$ cat src/rtl/uart_baudgen_frac.sv
// Fractional-divisor UART bit-timing generator: TX strobes at bit ends, RX strobes at bit centres.
// Strobes are combinational from registered counters; no backpressure, divisor changes land only at period starts.
module uart_baudgen_chan #(
    parameter int DIV_W          = 16,
    parameter int FRAC_W         = 4,
    parameter int RESET_DIV_INT  = 868,
    parameter int RESET_DIV_FRAC = 1,
    parameter bit CENTRE         = 1'b0
) (
    input  logic              clk,
    input  logic              rst_n,
    input  logic              en,
    input  logic              restart,
    input  logic              load,
    input  logic [DIV_W-1:0]  shadow_int,
    input  logic [FRAC_W-1:0] shadow_frac,
    output logic              strb,
    output logic              upd
);
    localparam logic [DIV_W:0] ONE_X = {{DIV_W{1'b0}}, 1'b1};

    logic [DIV_W-1:0]  cnt;
    logic [DIV_W-1:0]  div_int;
    logic [DIV_W-1:0]  eff_int;
    logic [FRAC_W-1:0] acc;
    logic [FRAC_W-1:0] div_frac;
    logic [FRAC_W-1:0] eff_frac;
    logic [DIV_W:0]    period;
    logic [DIV_W:0]    cnt_x;
    logic [FRAC_W:0]   acc_sum;
    logic              running;
    logic              active;
    logic              wrap;
    logic              pstart;
    logic              apply;

    // The first enabled cycle counts as cycle 0 of the first period; its period is
    // computed at the end of that cycle, so compares are gated by running.
    always_comb begin
        active   = en && !restart;
        cnt_x    = {1'b0, cnt};
        wrap     = running && (cnt_x == period - ONE_X);
        pstart   = active && (!running || wrap);
        apply    = upd && (!active || pstart);
        eff_int  = apply ? shadow_int : div_int;
        eff_frac = apply ? shadow_frac : div_frac;
        acc_sum  = {1'b0, acc} + {1'b0, eff_frac};
        if (CENTRE) begin
            strb = active && running && (cnt_x == (period >> 1));
        end else begin
            strb = active && wrap;
        end
    end

    always_ff @(posedge clk) begin
        if (!rst_n) begin
            cnt      <= '0;
            acc      <= '0;
            period   <= '0;
            running  <= 1'b0;
            upd      <= 1'b0;
            div_int  <= DIV_W'(RESET_DIV_INT);
            div_frac <= FRAC_W'(RESET_DIV_FRAC);
        end else begin
            running <= active;
            // A load coinciding with an apply wins, so the newest shadow is picked up next time.
            if (load) begin
                upd <= 1'b1;
            end else if (apply) begin
                upd <= 1'b0;
            end
            if (apply) begin
                div_int  <= shadow_int;
                div_frac <= shadow_frac;
            end
            if (!active) begin
                cnt <= '0;
                acc <= '0;
            end else if (pstart) begin
                cnt    <= running ? {DIV_W{1'b0}} : {{(DIV_W-1){1'b0}}, 1'b1};
                acc    <= acc_sum[FRAC_W-1:0];
                period <= {1'b0, eff_int} + {{DIV_W{1'b0}}, acc_sum[FRAC_W]};
            end else begin
                cnt <= cnt + {{(DIV_W-1){1'b0}}, 1'b1};
            end
        end
    end
endmodule

module uart_baudgen_frac #(
    parameter int DIV_W          = 16,
    parameter int FRAC_W         = 4,
    parameter int RESET_DIV_INT  = 868,
    parameter int RESET_DIV_FRAC = 1
) (
    input  logic              clk,
    input  logic              rst_n,
    input  logic [DIV_W-1:0]  i_div_int,
    input  logic [FRAC_W-1:0] i_div_frac,
    input  logic              i_div_load,
    input  logic              i_tx_en,
    input  logic              i_tx_restart,
    input  logic              i_rx_en,
    input  logic              i_rx_restart,
    output logic              o_tx_strb,
    output logic              o_rx_strb,
    output logic              o_cfg_err,
    output logic              o_update_pending
);
    logic [DIV_W-1:0]  shadow_int;
    logic [FRAC_W-1:0] shadow_frac;
    logic              tx_upd;
    logic              rx_upd;

    always_ff @(posedge clk) begin
        if (!rst_n) begin
            shadow_int  <= DIV_W'(RESET_DIV_INT);
            shadow_frac <= FRAC_W'(RESET_DIV_FRAC);
            o_cfg_err   <= 1'b0;
        end else if (i_div_load) begin
            shadow_frac <= i_div_frac;
            // Divisors below 2 cannot place a centre strobe inside the bit; clamp and flag.
            if (i_div_int < DIV_W'(2)) begin
                shadow_int <= DIV_W'(2);
                o_cfg_err  <= 1'b1;
            end else begin
                shadow_int <= i_div_int;
            end
        end
    end

    uart_baudgen_chan #(
        .DIV_W(DIV_W), .FRAC_W(FRAC_W), .RESET_DIV_INT(RESET_DIV_INT),
        .RESET_DIV_FRAC(RESET_DIV_FRAC), .CENTRE(1'b0)
    ) u_tx (
        .clk(clk), .rst_n(rst_n), .en(i_tx_en), .restart(i_tx_restart), .load(i_div_load),
        .shadow_int(shadow_int), .shadow_frac(shadow_frac), .strb(o_tx_strb), .upd(tx_upd)
    );

    uart_baudgen_chan #(
        .DIV_W(DIV_W), .FRAC_W(FRAC_W), .RESET_DIV_INT(RESET_DIV_INT),
        .RESET_DIV_FRAC(RESET_DIV_FRAC), .CENTRE(1'b1)
    ) u_rx (
        .clk(clk), .rst_n(rst_n), .en(i_rx_en), .restart(i_rx_restart), .load(i_div_load),
        .shadow_int(shadow_int), .shadow_frac(shadow_frac), .strb(o_rx_strb), .upd(rx_upd)
    );

    assign o_update_pending = tx_upd | rx_upd;
endmodule

$ cat config.mk
export PLATFORM = asap7
export DESIGN_NAME = uart_baudgen_frac
export DESIGN_NICKNAME = d
export VERILOG_FILES = /design/src/rtl/uart_baudgen_frac.sv
export SDC_FILE = /design/constraint.sdc
export NUM_CORES = 1
export LEC_CHECK = 0
export BUFFER_PORTS_ARGS = -buffer_cell BUFx2_ASAP7_75t_R
export CORE_AREA = 2 2 18.4 18.6
export CORNER = BC
export CTS_CLUSTER_DIAMETER = 30
export DETAILED_ROUTE_END_ITERATION = 12
export DIE_AREA = 0 0 20.4 20.6
export PLACE_DENSITY = 0.67
export SLEW_MARGIN = 25
export SYNTH_ARGS = -nofsm -noshare
export SYNTH_HDL_FRONTEND = slang
export SYNTH_SLANG_ARGS = --single-unit
$ cat constraint.sdc
# times in ps, capacitances in fF
create_clock -name clk -period 640 [get_ports clk]
set_input_delay 128 -clock clk [delete_from_list [all_inputs] [get_ports clk]]
set_output_delay 128 -clock clk [all_outputs]
set_load 2 [all_outputs]
==> flow_metrics.py, run 1 <==
metrics = {
    "run_status": {
        "status": "finished clean",
    },
    "route": {
        "drtIter0Drc": 208,
        "detail_route.vias_per_cell": 7.68,
        "drtPass1Iterations": 4,
        "drc": 0,
        "antenna_left": 0,
        "post_drt_wl_per_cell_um": 2.15,
        "vias": 8667,
        "drt-total-wl_mm": 2.43,
    },
    "place": {
        "placed_area_um2": 131,
        "gp_congestion": 0.581,
        "place_hpwl_mm": 1.84,
        "place_ws_ps": 75.9,
        "dp_cells": 1097,
        "io_buffers": 30,
    },
    "layout": {
        "utilization": 0.522,
        "register_area_um2": 40.5,
        "antennaDiodeCount": 0,
        "synthToLayoutAreaGrowth_pct": 6.56,
        "fin_cells": 1129,
        "drive_above_1_share": 0.335,
        "finish.net_count": 1027,
        "final_area_um2": 138,
        "n_fill_cell": 1351,
        "multiInputGateArea_um2": 81.4,
    },
    "grt": {
        "grt_use_m2": 0.169,
        "grt.busiest_layer": "M2",
        "grt_pass1_vias": 7715,
        "grt_pass1_wl_mm": 3.81,
        "use_m4": 0.0187,
        "track_usage": 0.0681,
        "grtUsagem3": 0.131,
        "grt_max_degree": 66,
        "grt-ovfl-total": 0,
    },
    "floorplanning": {
        "io_pins": 31,
        "core_um2": 264,
        "rows": 60,
        "die_w_um": 20.4,
        "initial_core_util": 0.490,
        "fp.dieH_um": 20.6,
        "dieArea_um2": 420,
    },
    "critical_path": {
        "cp_slowest_cell": "DFFHQNx1",
        "cp-end-kind": "flip-flop",
        "crit_chain": "AND5x2, AND4x1, XNOR2x2, OR5x1, OR5x1, NAND2x1, AND2x2, AO21x1, OR2x2, FAx1, NOR2x1, AOI211x1, AO221x1, MAJx2, NAND2x2, OA211x2, AO32x2",
        "path_delay_family": "simple AND/OR/NAND/NOR gates",
        "critPathBufInv": 0,
        "worstPathMaxFanout": 14,
        "worst_path_most_repeated_cell": "OR5x1",
        "arrival_ps": 612,
        "cp.required_ps": 693,
        "critPathKind": "reg2reg",
        "start_kind": "flip-flop",
        "slowest_delay_ps": 59,
    },
    "sta": {
        "setup_viol": 0,
        "slew_violations": 0,
        "rsz0062_at_grt": "no",
        "fmax_mhz": 1790,
        "slew_headroom": 0.289,
        "fin_ws_ps": 81.2,
        "timing.hold.ws_ps": 46.0,
        "fin_skew_ps": 6.60,
        "fin_crit_ps": 559,
        "period_share": 0.873,
        "tightestPinTransition_ps": 227,
        "finalSetupTns_ps": 0,
        "report.final.hold_viol_count": 0,
    },
    "power_and_ir_drop": {
        "power_density_nw_per_um2": 6700,
        "p_total_uw": 924,
        "p_leak_nw": 89.7,
        "peakVddDrop_mv": 2.87,
    },
    "clock_network": {
        "clk_latency_ps": 65,
        "h-tree-depth": 4,
        "cts_sinks": 139,
        "cts_buffer_depth": 2,
        "ctsResizeCount": 0,
        "root_buffer": "BUFx4",
        "tritoncts": "built",
        "post-cts-setup-buffer-count": 0,
        "cts_buffers": 17,
        "ctsHoldBuffers": 0,
        "path_clk_slew_ps": 13,
    },
    "logic_synthesis": {
        "netlist.top_cell.by_area": "DFFHQNx1",
        "syn-num-nets": 1031,
        "yosysMostFrequentCell": "DFFHQNx1",
        "seq_area_frac_synth": 0.313,
        "syn_area_um2": 129,
        "synthArstFlopShare": 0,
        "synthCells": 1000,
        "yosys-top-cells-count": "DFFHQNx1 (139), AND3x1 (88), NAND2x1 (79), AO21x1 (64), INVx1 (64)",
        "ys_warn_count": 1,
        "synth_cell_types": 49,
        "yosysTopAreaCellShare": 0.313,
        "synthFlopType": "DFFHQNx1",
        "synth_seq_cells": 139,
        "yosys-top-cells-area": "DFFHQNx1 (31%), XNOR2x2 (6.8%), AND3x1 (5.9%), NAND2x1 (5.3%), AOI21x1 (4.6%)",
        "syn_area_per_cell_um2": 0.129,
    },
    "worst_hold_path": {
        "min_path_type": "reg2reg",
    },
    "run": {
        "maxCapViolCount": 0,
    },
}
where the power goes:
group / internal (mW) / switching [mW]
Sequential: 0.345 / 0.0195
Combinational: 0.0948 / 0.0911
Clock: 0.210 / 0.164
worst register-to-register path: stages (launching register included):
cell	delay (ps)
DFFHQNx1	59
AND5x2	52
AND4x1	34
XNOR2x2	27
OR5x1	35
OR5x1	41
NAND2x1	43
AND2x2	28
AO21x1	19
OR2x2	20
FAx1	25
NOR2x1	19
AOI211x1	11
AO221x1	27
MAJx2	34
NAND2x2	30
OA211x2	27
AO32x2	20
cells in the final DEF, fill, tap and decap left out, drive strengths merged, types with 33 or more instances in the layout:
| master | count |
|---|---|
| OA211 | 33 |
| AND3 | 89 |
| OR3 | 44 |
| OR2 | 36 |
| INV | 70 |
| AOI21 | 51 |
| AND4 | 33 |
| AO21 | 65 |
| XNOR2 | 56 |
| AND2 | 63 |
| NAND2 | 81 |
| DFFHQN | 139 |
| BUF | 56 |
flip-flops by register name, summed over array words and instances (netlist names), 16 cells and up:
signal        flops
u_tx.div_int     16
shadow_int       16
u_rx.cnt         16
u_tx.cnt         16
u_rx.div_int     16
u_tx.period      17
u_rx.period      17
kinds of logic after synthesis:
logic type,Yosys count,synth area share
buffers and inverters,123,0.0583
flip-flops,139,0.313
adder cells (fa/ha/maj),6,0.00834
AND/OR/NAND/NOR,423,0.315
XOR/XNOR,83,0.103
AO/OA/AOI/OAI,226,0.203
layout make-up:
cell class	count	area share
Clock buffer	20	0.0316
Timing Repair Buffer	36	0.0201
Multi-Input combinational cell	738	0.590
Clock inverter	12	0.0189
Tap cell	120	0.0254
Sequential cell	139	0.294
Inverter	64	0.0203
worst paths after layout:
check                                    start              end  slack, ps  cells past startpoint
worst max-delay path            u_rx.period[1]  u_rx.period[13]         81                     17
worst min-delay path             shadow_int[6]    shadow_int[6]         46                      2
worst max register to register  u_rx.period[1]  u_rx.period[13]         81                     17
worst min register to register   shadow_int[6]    shadow_int[6]         46                      2
metal layers:
layer	routed length, um	share of wire
M6	0	0
M4	150	0.062
M3	1150	0.47
M7	0	0
M2	1090	0.45
M5	34	0.014
(Power assumes the default switching activity.)
==> run 2: changes to the inputs <==
--- a/config.mk
+++ b/config.mk
@@ -6,11 +6,11 @@
 export NUM_CORES = 1
 export LEC_CHECK = 0
 export BUFFER_PORTS_ARGS = -buffer_cell BUFx2_ASAP7_75t_R
-export CORE_AREA = 2 2 18.4 18.6
+export CORE_AREA = 2.5 2.5 18.9 19.1
 export CORNER = BC
 export CTS_CLUSTER_DIAMETER = 30
 export DETAILED_ROUTE_END_ITERATION = 12
-export DIE_AREA = 0 0 20.4 20.6
+export DIE_AREA = 0 0 21.4 21.6
 export PLACE_DENSITY = 0.67
 export SLEW_MARGIN = 25
 export SYNTH_ARGS = -nofsm -noshare
==> run 2 against run 1 <==
Clock-buffer cell count fell by 2. Highest routed layer unchanged. Critical path depth unchanged. Final cell count is 0.18% higher. Die area grew 10%. Combinational power barely moved.
==> flow_metrics.py, run 2 (synthesis results as in run 1) <==
metrics = {
    "grt": {
        "track_usage": 0.0644,
        "grt_pass1_wl_mm": 3.94,
        "grt-ovfl-total": 0,
        "grt_pass1_vias": 7762,
        "grt_max_degree": 66,
    },
    "clock_network": {
        "cts_sinks": 139,
        "path_clk_slew_ps": 14,
        "ctsHoldBuffers": 0,
        "root_buffer": "BUFx4",
        "post-cts-setup-buffer-count": 0,
        "tritoncts": "built",
        "ctsResizeCount": 0,
        "h-tree-depth": 4,
        "cts_buffers": 17,
        "cts_buffer_depth": 2,
        "clk_latency_ps": 67,
    },
    "sta": {
        "slew_violations": 0,
        "setup_viol": 0,
        "rsz0062_at_grt": "no",
        "slew_headroom": 0.295,
        "fmax_mhz": 1800,
        "report.final.hold_viol_count": 0,
        "tightestPinTransition_ps": 226,
        "fin_crit_ps": 556,
        "finalSetupTns_ps": 0,
        "timing.hold.ws_ps": 47.0,
        "period_share": 0.869,
        "fin_skew_ps": 9.25,
    },
    "critical_path": {
        "cp_slowest_cell": "DFFHQNx1",
        "cp-end-kind": "flip-flop",
        "start_kind": "flip-flop",
        "critPathKind": "reg2reg",
        "crit_chain": "AND5x2, AND4x1, XNOR2x2, OR5x1, OR5x1, NAND2x1, AND2x2, AO21x1, OR2x2, FAx1, NOR2x1, AOI211x1, AO221x1, MAJx2, NAND2x2, OA211x2, AO32x2",
        "slowest_delay_ps": 59,
        "cp.required_ps": 694,
        "worstPathMaxFanout": 14,
        "worst_path_most_repeated_cell": "OR5x1",
        "arrival_ps": 610,
    },
    "route": {
        "top_layer": "M5",
        "vias": 8703,
        "m4_length_um": 160,
        "drt-total-wl_mm": 2.51,
        "antenna_left": 0,
        "drc": 0,
        "post_drt_wl_per_cell_um": 2.21,
        "detail_route.vias_per_cell": 7.69,
        "drtIter0Drc": 240,
        "m3_length_mm": 1.21,
        "m2_length_mm": 1.10,
        "drtPass1Iterations": 4,
    },
    "layout": {
        "synthToLayoutAreaGrowth_pct": 6.39,
        "final_common_cell": "DFFHQNx1",
        "drive_above_1_share": 0.336,
        "reg.largest.list": "u_rx.period x17, u_tx.period x17",
        "finish.net_count": 1029,
        "layout_common_cells": "DFFHQNx1 (139), AND3x1 (88), NAND2x1 (79)",
        "final_area_um2": 138,
        "antennaDiodeCount": 0,
        "fin_cells": 1131,
    },
    "floorplanning": {
        "dieArea_um2": 462,
        "fp.dieH_um": 21.6,
        "io_pins": 31,
        "rows": 60,
        "core_um2": 265,
        "die_w_um": 21.4,
        "initial_core_util": 0.488,
    },
    "worst_hold_path": {
        "min_path_type": "reg2reg",
    },
    "run": {
        "maxCapViolCount": 0,
    },
    "place": {
        "dp_cells": 1099,
        "gp_congestion": 0.572,
        "io_buffers": 30,
        "placed_area_um2": 131,
        "place_hpwl_mm": 1.89,
    },
    "power_and_ir_drop": {
        "peakVddDrop_mv": 2.43,
        "p_total_uw": 899,
        "power_density_nw_per_um2": 6530,
        "p_leak_nw": 89.2,
    },
    "run_status": {
        "status": "finished clean",
    },
}
==> run 2: path summary, 6_finish.rpt <==
kind | startpoint | cells past startpoint | slack, ps | end
setup reg to reg | u_rx.period[1] | 17 | 84 | u_rx.period[13]
hold reg to reg | shadow_int[6] | 2 | 47 | shadow_int[6]
hold / removal | shadow_int[6] | 2 | 47 | shadow_int[6]
setup / recovery | u_rx.period[1] | 17 | 84 | u_rx.period[13]
==> run 2: area by class of cell <==
type | count | area (um^2)
fillers | 1356 | 127
multi-input cells | 738 | 81.4
flip-flops and latches | 139 | 40.5
well taps | 120 | 3.50
clock buffers | 18 | 3.48
clock inverters | 14 | 3.15
repair buffers | 38 | 2.89
inverters | 64 | 2.80
==> run 2: critical path, delay by kind of cell, from the launching register on <==
kind                       cells  cell delay (ps)
and+or+nand+nor                9              294
AOI/OAI and AO/OA              5              103
DFF                            1               59
adders and majority gates      2               60
xor gates and xnor gates       1               26
==> run 2: per-layer routing <==
metal	vias up	global-route usage
M3	344	0.129
M6	0	0
M1	3494	-
M7	-	0
M4	38	0.0159
M5	0	0.0134
M2	4827	0.153
==> run 2: through the flow <==
stage | utilization | worst slack (ps)
after detailed placement | 0.494 | 74.4
after global placement | 0.494 | 80.5
after global routing | 0.520 | 69.4
final | 0.520 | 83.9
after floorplan | - | 84.5
after CTS | 0.520 | 87.6
==> run 2: power by group <==
part	leakage, nW	internal, mW	switching (mW)
sequential	22.0	0.345	0.0198
combinational	62.4	0.0949	0.0917
clock	4.79	0.174	0.174
==> run 3: changes to the inputs <==
--- a/config.mk
+++ b/config.mk
@@ -11,6 +11,7 @@
 export CTS_CLUSTER_DIAMETER = 30
 export DETAILED_ROUTE_END_ITERATION = 12
 export DIE_AREA = 0 0 21.4 21.6
+export GPL_TIMING_DRIVEN = 1
 export PLACE_DENSITY = 0.67
 export SLEW_MARGIN = 25
 export SYNTH_ARGS = -nofsm -noshare
==> constraint.sdc (replaced) <==
# times in ps, capacitances in fF
create_clock -name clk -period 640 [get_ports clk]
set_input_delay 0 -clock clk [delete_from_list [all_inputs] [get_ports clk]]
set_output_delay 0 -clock clk [all_outputs]
set_load 2 [all_outputs]
==> run 3 against run 2 <==
Worst hold slack got worse by 43 ps. Worst setup slack worse by 4.6 ps. Clock power increased by 12%. Critical path type unchanged. Largest cell class unchanged. Clock-buffer cell count grew 2. Global-route usage rose by 0.44 points. Utilization grew 3.0 points. Maximum frequency down 0.82%. Largest power group is now clock.
==> flow_metrics.py, run 3 (synthesis results as in run 1) <==
metrics = {
    "sta": {
        "fin_ws_ps": 79.3,
        "slew_violations": 0,
        "tightestPinTransition_ps": 227,
        "setup_viol": 0,
        "period_share": 0.876,
        "report.final.hold_viol_count": 0,
        "finalSetupTns_ps": 0,
        "slew_headroom": 0.291,
        "fin_crit_ps": 561,
        "rsz0062_at_grt": "no",
        "fin_skew_ps": 8.93,
        "fmax_mhz": 1780,
    },
    "layout": {
        "finish.net_count": 1132,
        "reg.largest.list": "u_rx.period x17, u_tx.period x17",
        "layout_common_cells": "DFFHQNx1 (139), BUFx2 (135), AND3x1 (88)",
        "antennaDiodeCount": 0,
        "n_fill_cell": 1372,
        "final_area_um2": 146,
        "drive_above_1_share": 0.397,
        "synthToLayoutAreaGrowth_pct": 12.4,
        "final_common_cell": "DFFHQNx1",
        "utilization": 0.549,
    },
    "critical_path": {
        "r2r_cells": 17,
        "critPathKind": "reg2reg",
        "cp-end-kind": "flip-flop",
        "cp.required_ps": 694,
        "worstPathMaxFanout": 14,
        "arrival_ps": 615,
        "start_kind": "flip-flop",
    },
    "grt": {
        "grtUsagem3": 0.140,
        "track_usage": 0.0688,
        "grt_pass1_vias": 8324,
        "use_m4": 0.0185,
        "grt_max_degree": 42,
        "grt_pass1_wl_mm": 4.18,
        "grt_use_m2": 0.160,
        "grt-ovfl-total": 0,
        "grt.busiest_layer": "M2",
    },
    "run": {
        "maxCapViolCount": 0,
    },
    "route": {
        "drt-total-wl_mm": 2.64,
        "drtPass1Iterations": 4,
        "detail_route.vias_per_cell": 7.48,
        "post_drt_wl_per_cell_um": 2.14,
        "antenna_left": 0,
        "drtIter0Drc": 185,
        "drc": 0,
        "vias": 9221,
    },
    "clock_network": {
        "cts_buffer_depth": 2,
        "path_clk_slew_ps": 17,
        "ctsResizeCount": 0,
        "clk_latency_ps": 67,
        "tritoncts": "built",
        "cts_sinks": 139,
        "cts_buffers": 17,
        "h-tree-depth": 4,
        "root_buffer": "BUFx4",
    },
    "worst_hold_path": {
        "min_path_type": "in2reg",
        "whs_path_depth": 6,
    },
    "floorplanning": {
        "initial_core_util": 0.488,
        "rows": 60,
        "core_um2": 265,
        "io_pins": 31,
        "die_w_um": 21.4,
        "fp.dieH_um": 21.6,
        "dieArea_um2": 462,
    },
    "power_and_ir_drop": {
        "p_leak_nw": 95.1,
        "peakVddDrop_mv": 2.31,
        "power_density_nw_per_um2": 6560,
    },
    "place": {
        "placed_area_um2": 131,
        "gp_congestion": 0.574,
        "place_ws_ps": 82.6,
        "io_buffers": 30,
        "place_hpwl_mm": 1.87,
    },
    "run_status": {
        "status": "finished clean",
    },
}
-- run 3: cell count changes in the layout (fill, tap and decap cells not counted), sizes merged --
cell     change
BUF        +105
CKINVDC      -2
INV          -1
-- run 3: layer usage --
| metal | part of all wire | wire (um) |
|---|---|---|
| M2 | 0.42 | 1100 |
| M3 | 0.50 | 1310 |
| M4 | 0.068 | 180 |
| M5 | 0.016 | 41 |
| M6 | 0.00076 | 2 |
| M7 | 0 | 0 |
-- run 3: report_power, final --
part | internal [mW] | switching (mW) | leakage (nW)
Combinational | 0.105 | 0.0956 | 67.4
Sequential | 0.345 | 0.0195 | 22.0
Clock | 0.226 | 0.164 | 5.68
Total | 0.676 | 0.279 | 95.1
-- run 3: per-stage QoR --
| step | hold slack (ps) | cells | total power [mW] |
|---|---|---|---|
| 6_report | 3.81 | 1233 | 0.955 |
| 5_1_grt | 1.36 | 1233 | 0.978 |
| 4_1_cts | 0.493 | 1233 | 0.957 |
| 3_5_place_dp | 18.9 | 1097 | 0.559 |
| 3_3_place_gp | 18.6 | 1097 | 0.559 |
| 2_1_floorplan | 5.12 | 1000 | 0.544 |
-- run 3: cell type report --
cell class	count	area, um^2	area share
tap	120	3.50	0.0240
timing repair buffer	141	10.4	0.0712
clock inverter	11	2.30	0.0158
clock buffer	20	4.68	0.0322
multi-input combinational	738	81.4	0.559
sequential	139	40.5	0.279
inverter	64	2.80	0.0192
-- run 3: path summary, 6_finish.rpt --
kind                  start              end  slack [ps]
max          u_rx.period[1]  u_rx.period[13]          79
min            i_div_int[0]    shadow_int[0]           4
max reg2reg  u_rx.period[1]  u_rx.period[13]          79
min reg2reg       o_cfg_err        o_cfg_err          48
-- run 3: critical path, cell delays in order (launching register included) --
cell	delay, ps
DFFHQNx1	60
AND5x2	51
AND4x1	34
XNOR2x2	26
OR5x1	34
OR5x1	40
NAND2x1	42
AND2x2	26
AO21x1	20
OR2x2	19
FAx1	25
NOR2x1	19
AOI211x1	11
AO221x1	27
MAJx2	34
NAND2x2	28
OA211x2	26
AO32x2	20
-- run 3: repair_timing --
action / CTS / global route
hold endpoints to repair: 63 / 0
setup buffers: 0 / 0
hold buffers: 105 / 0
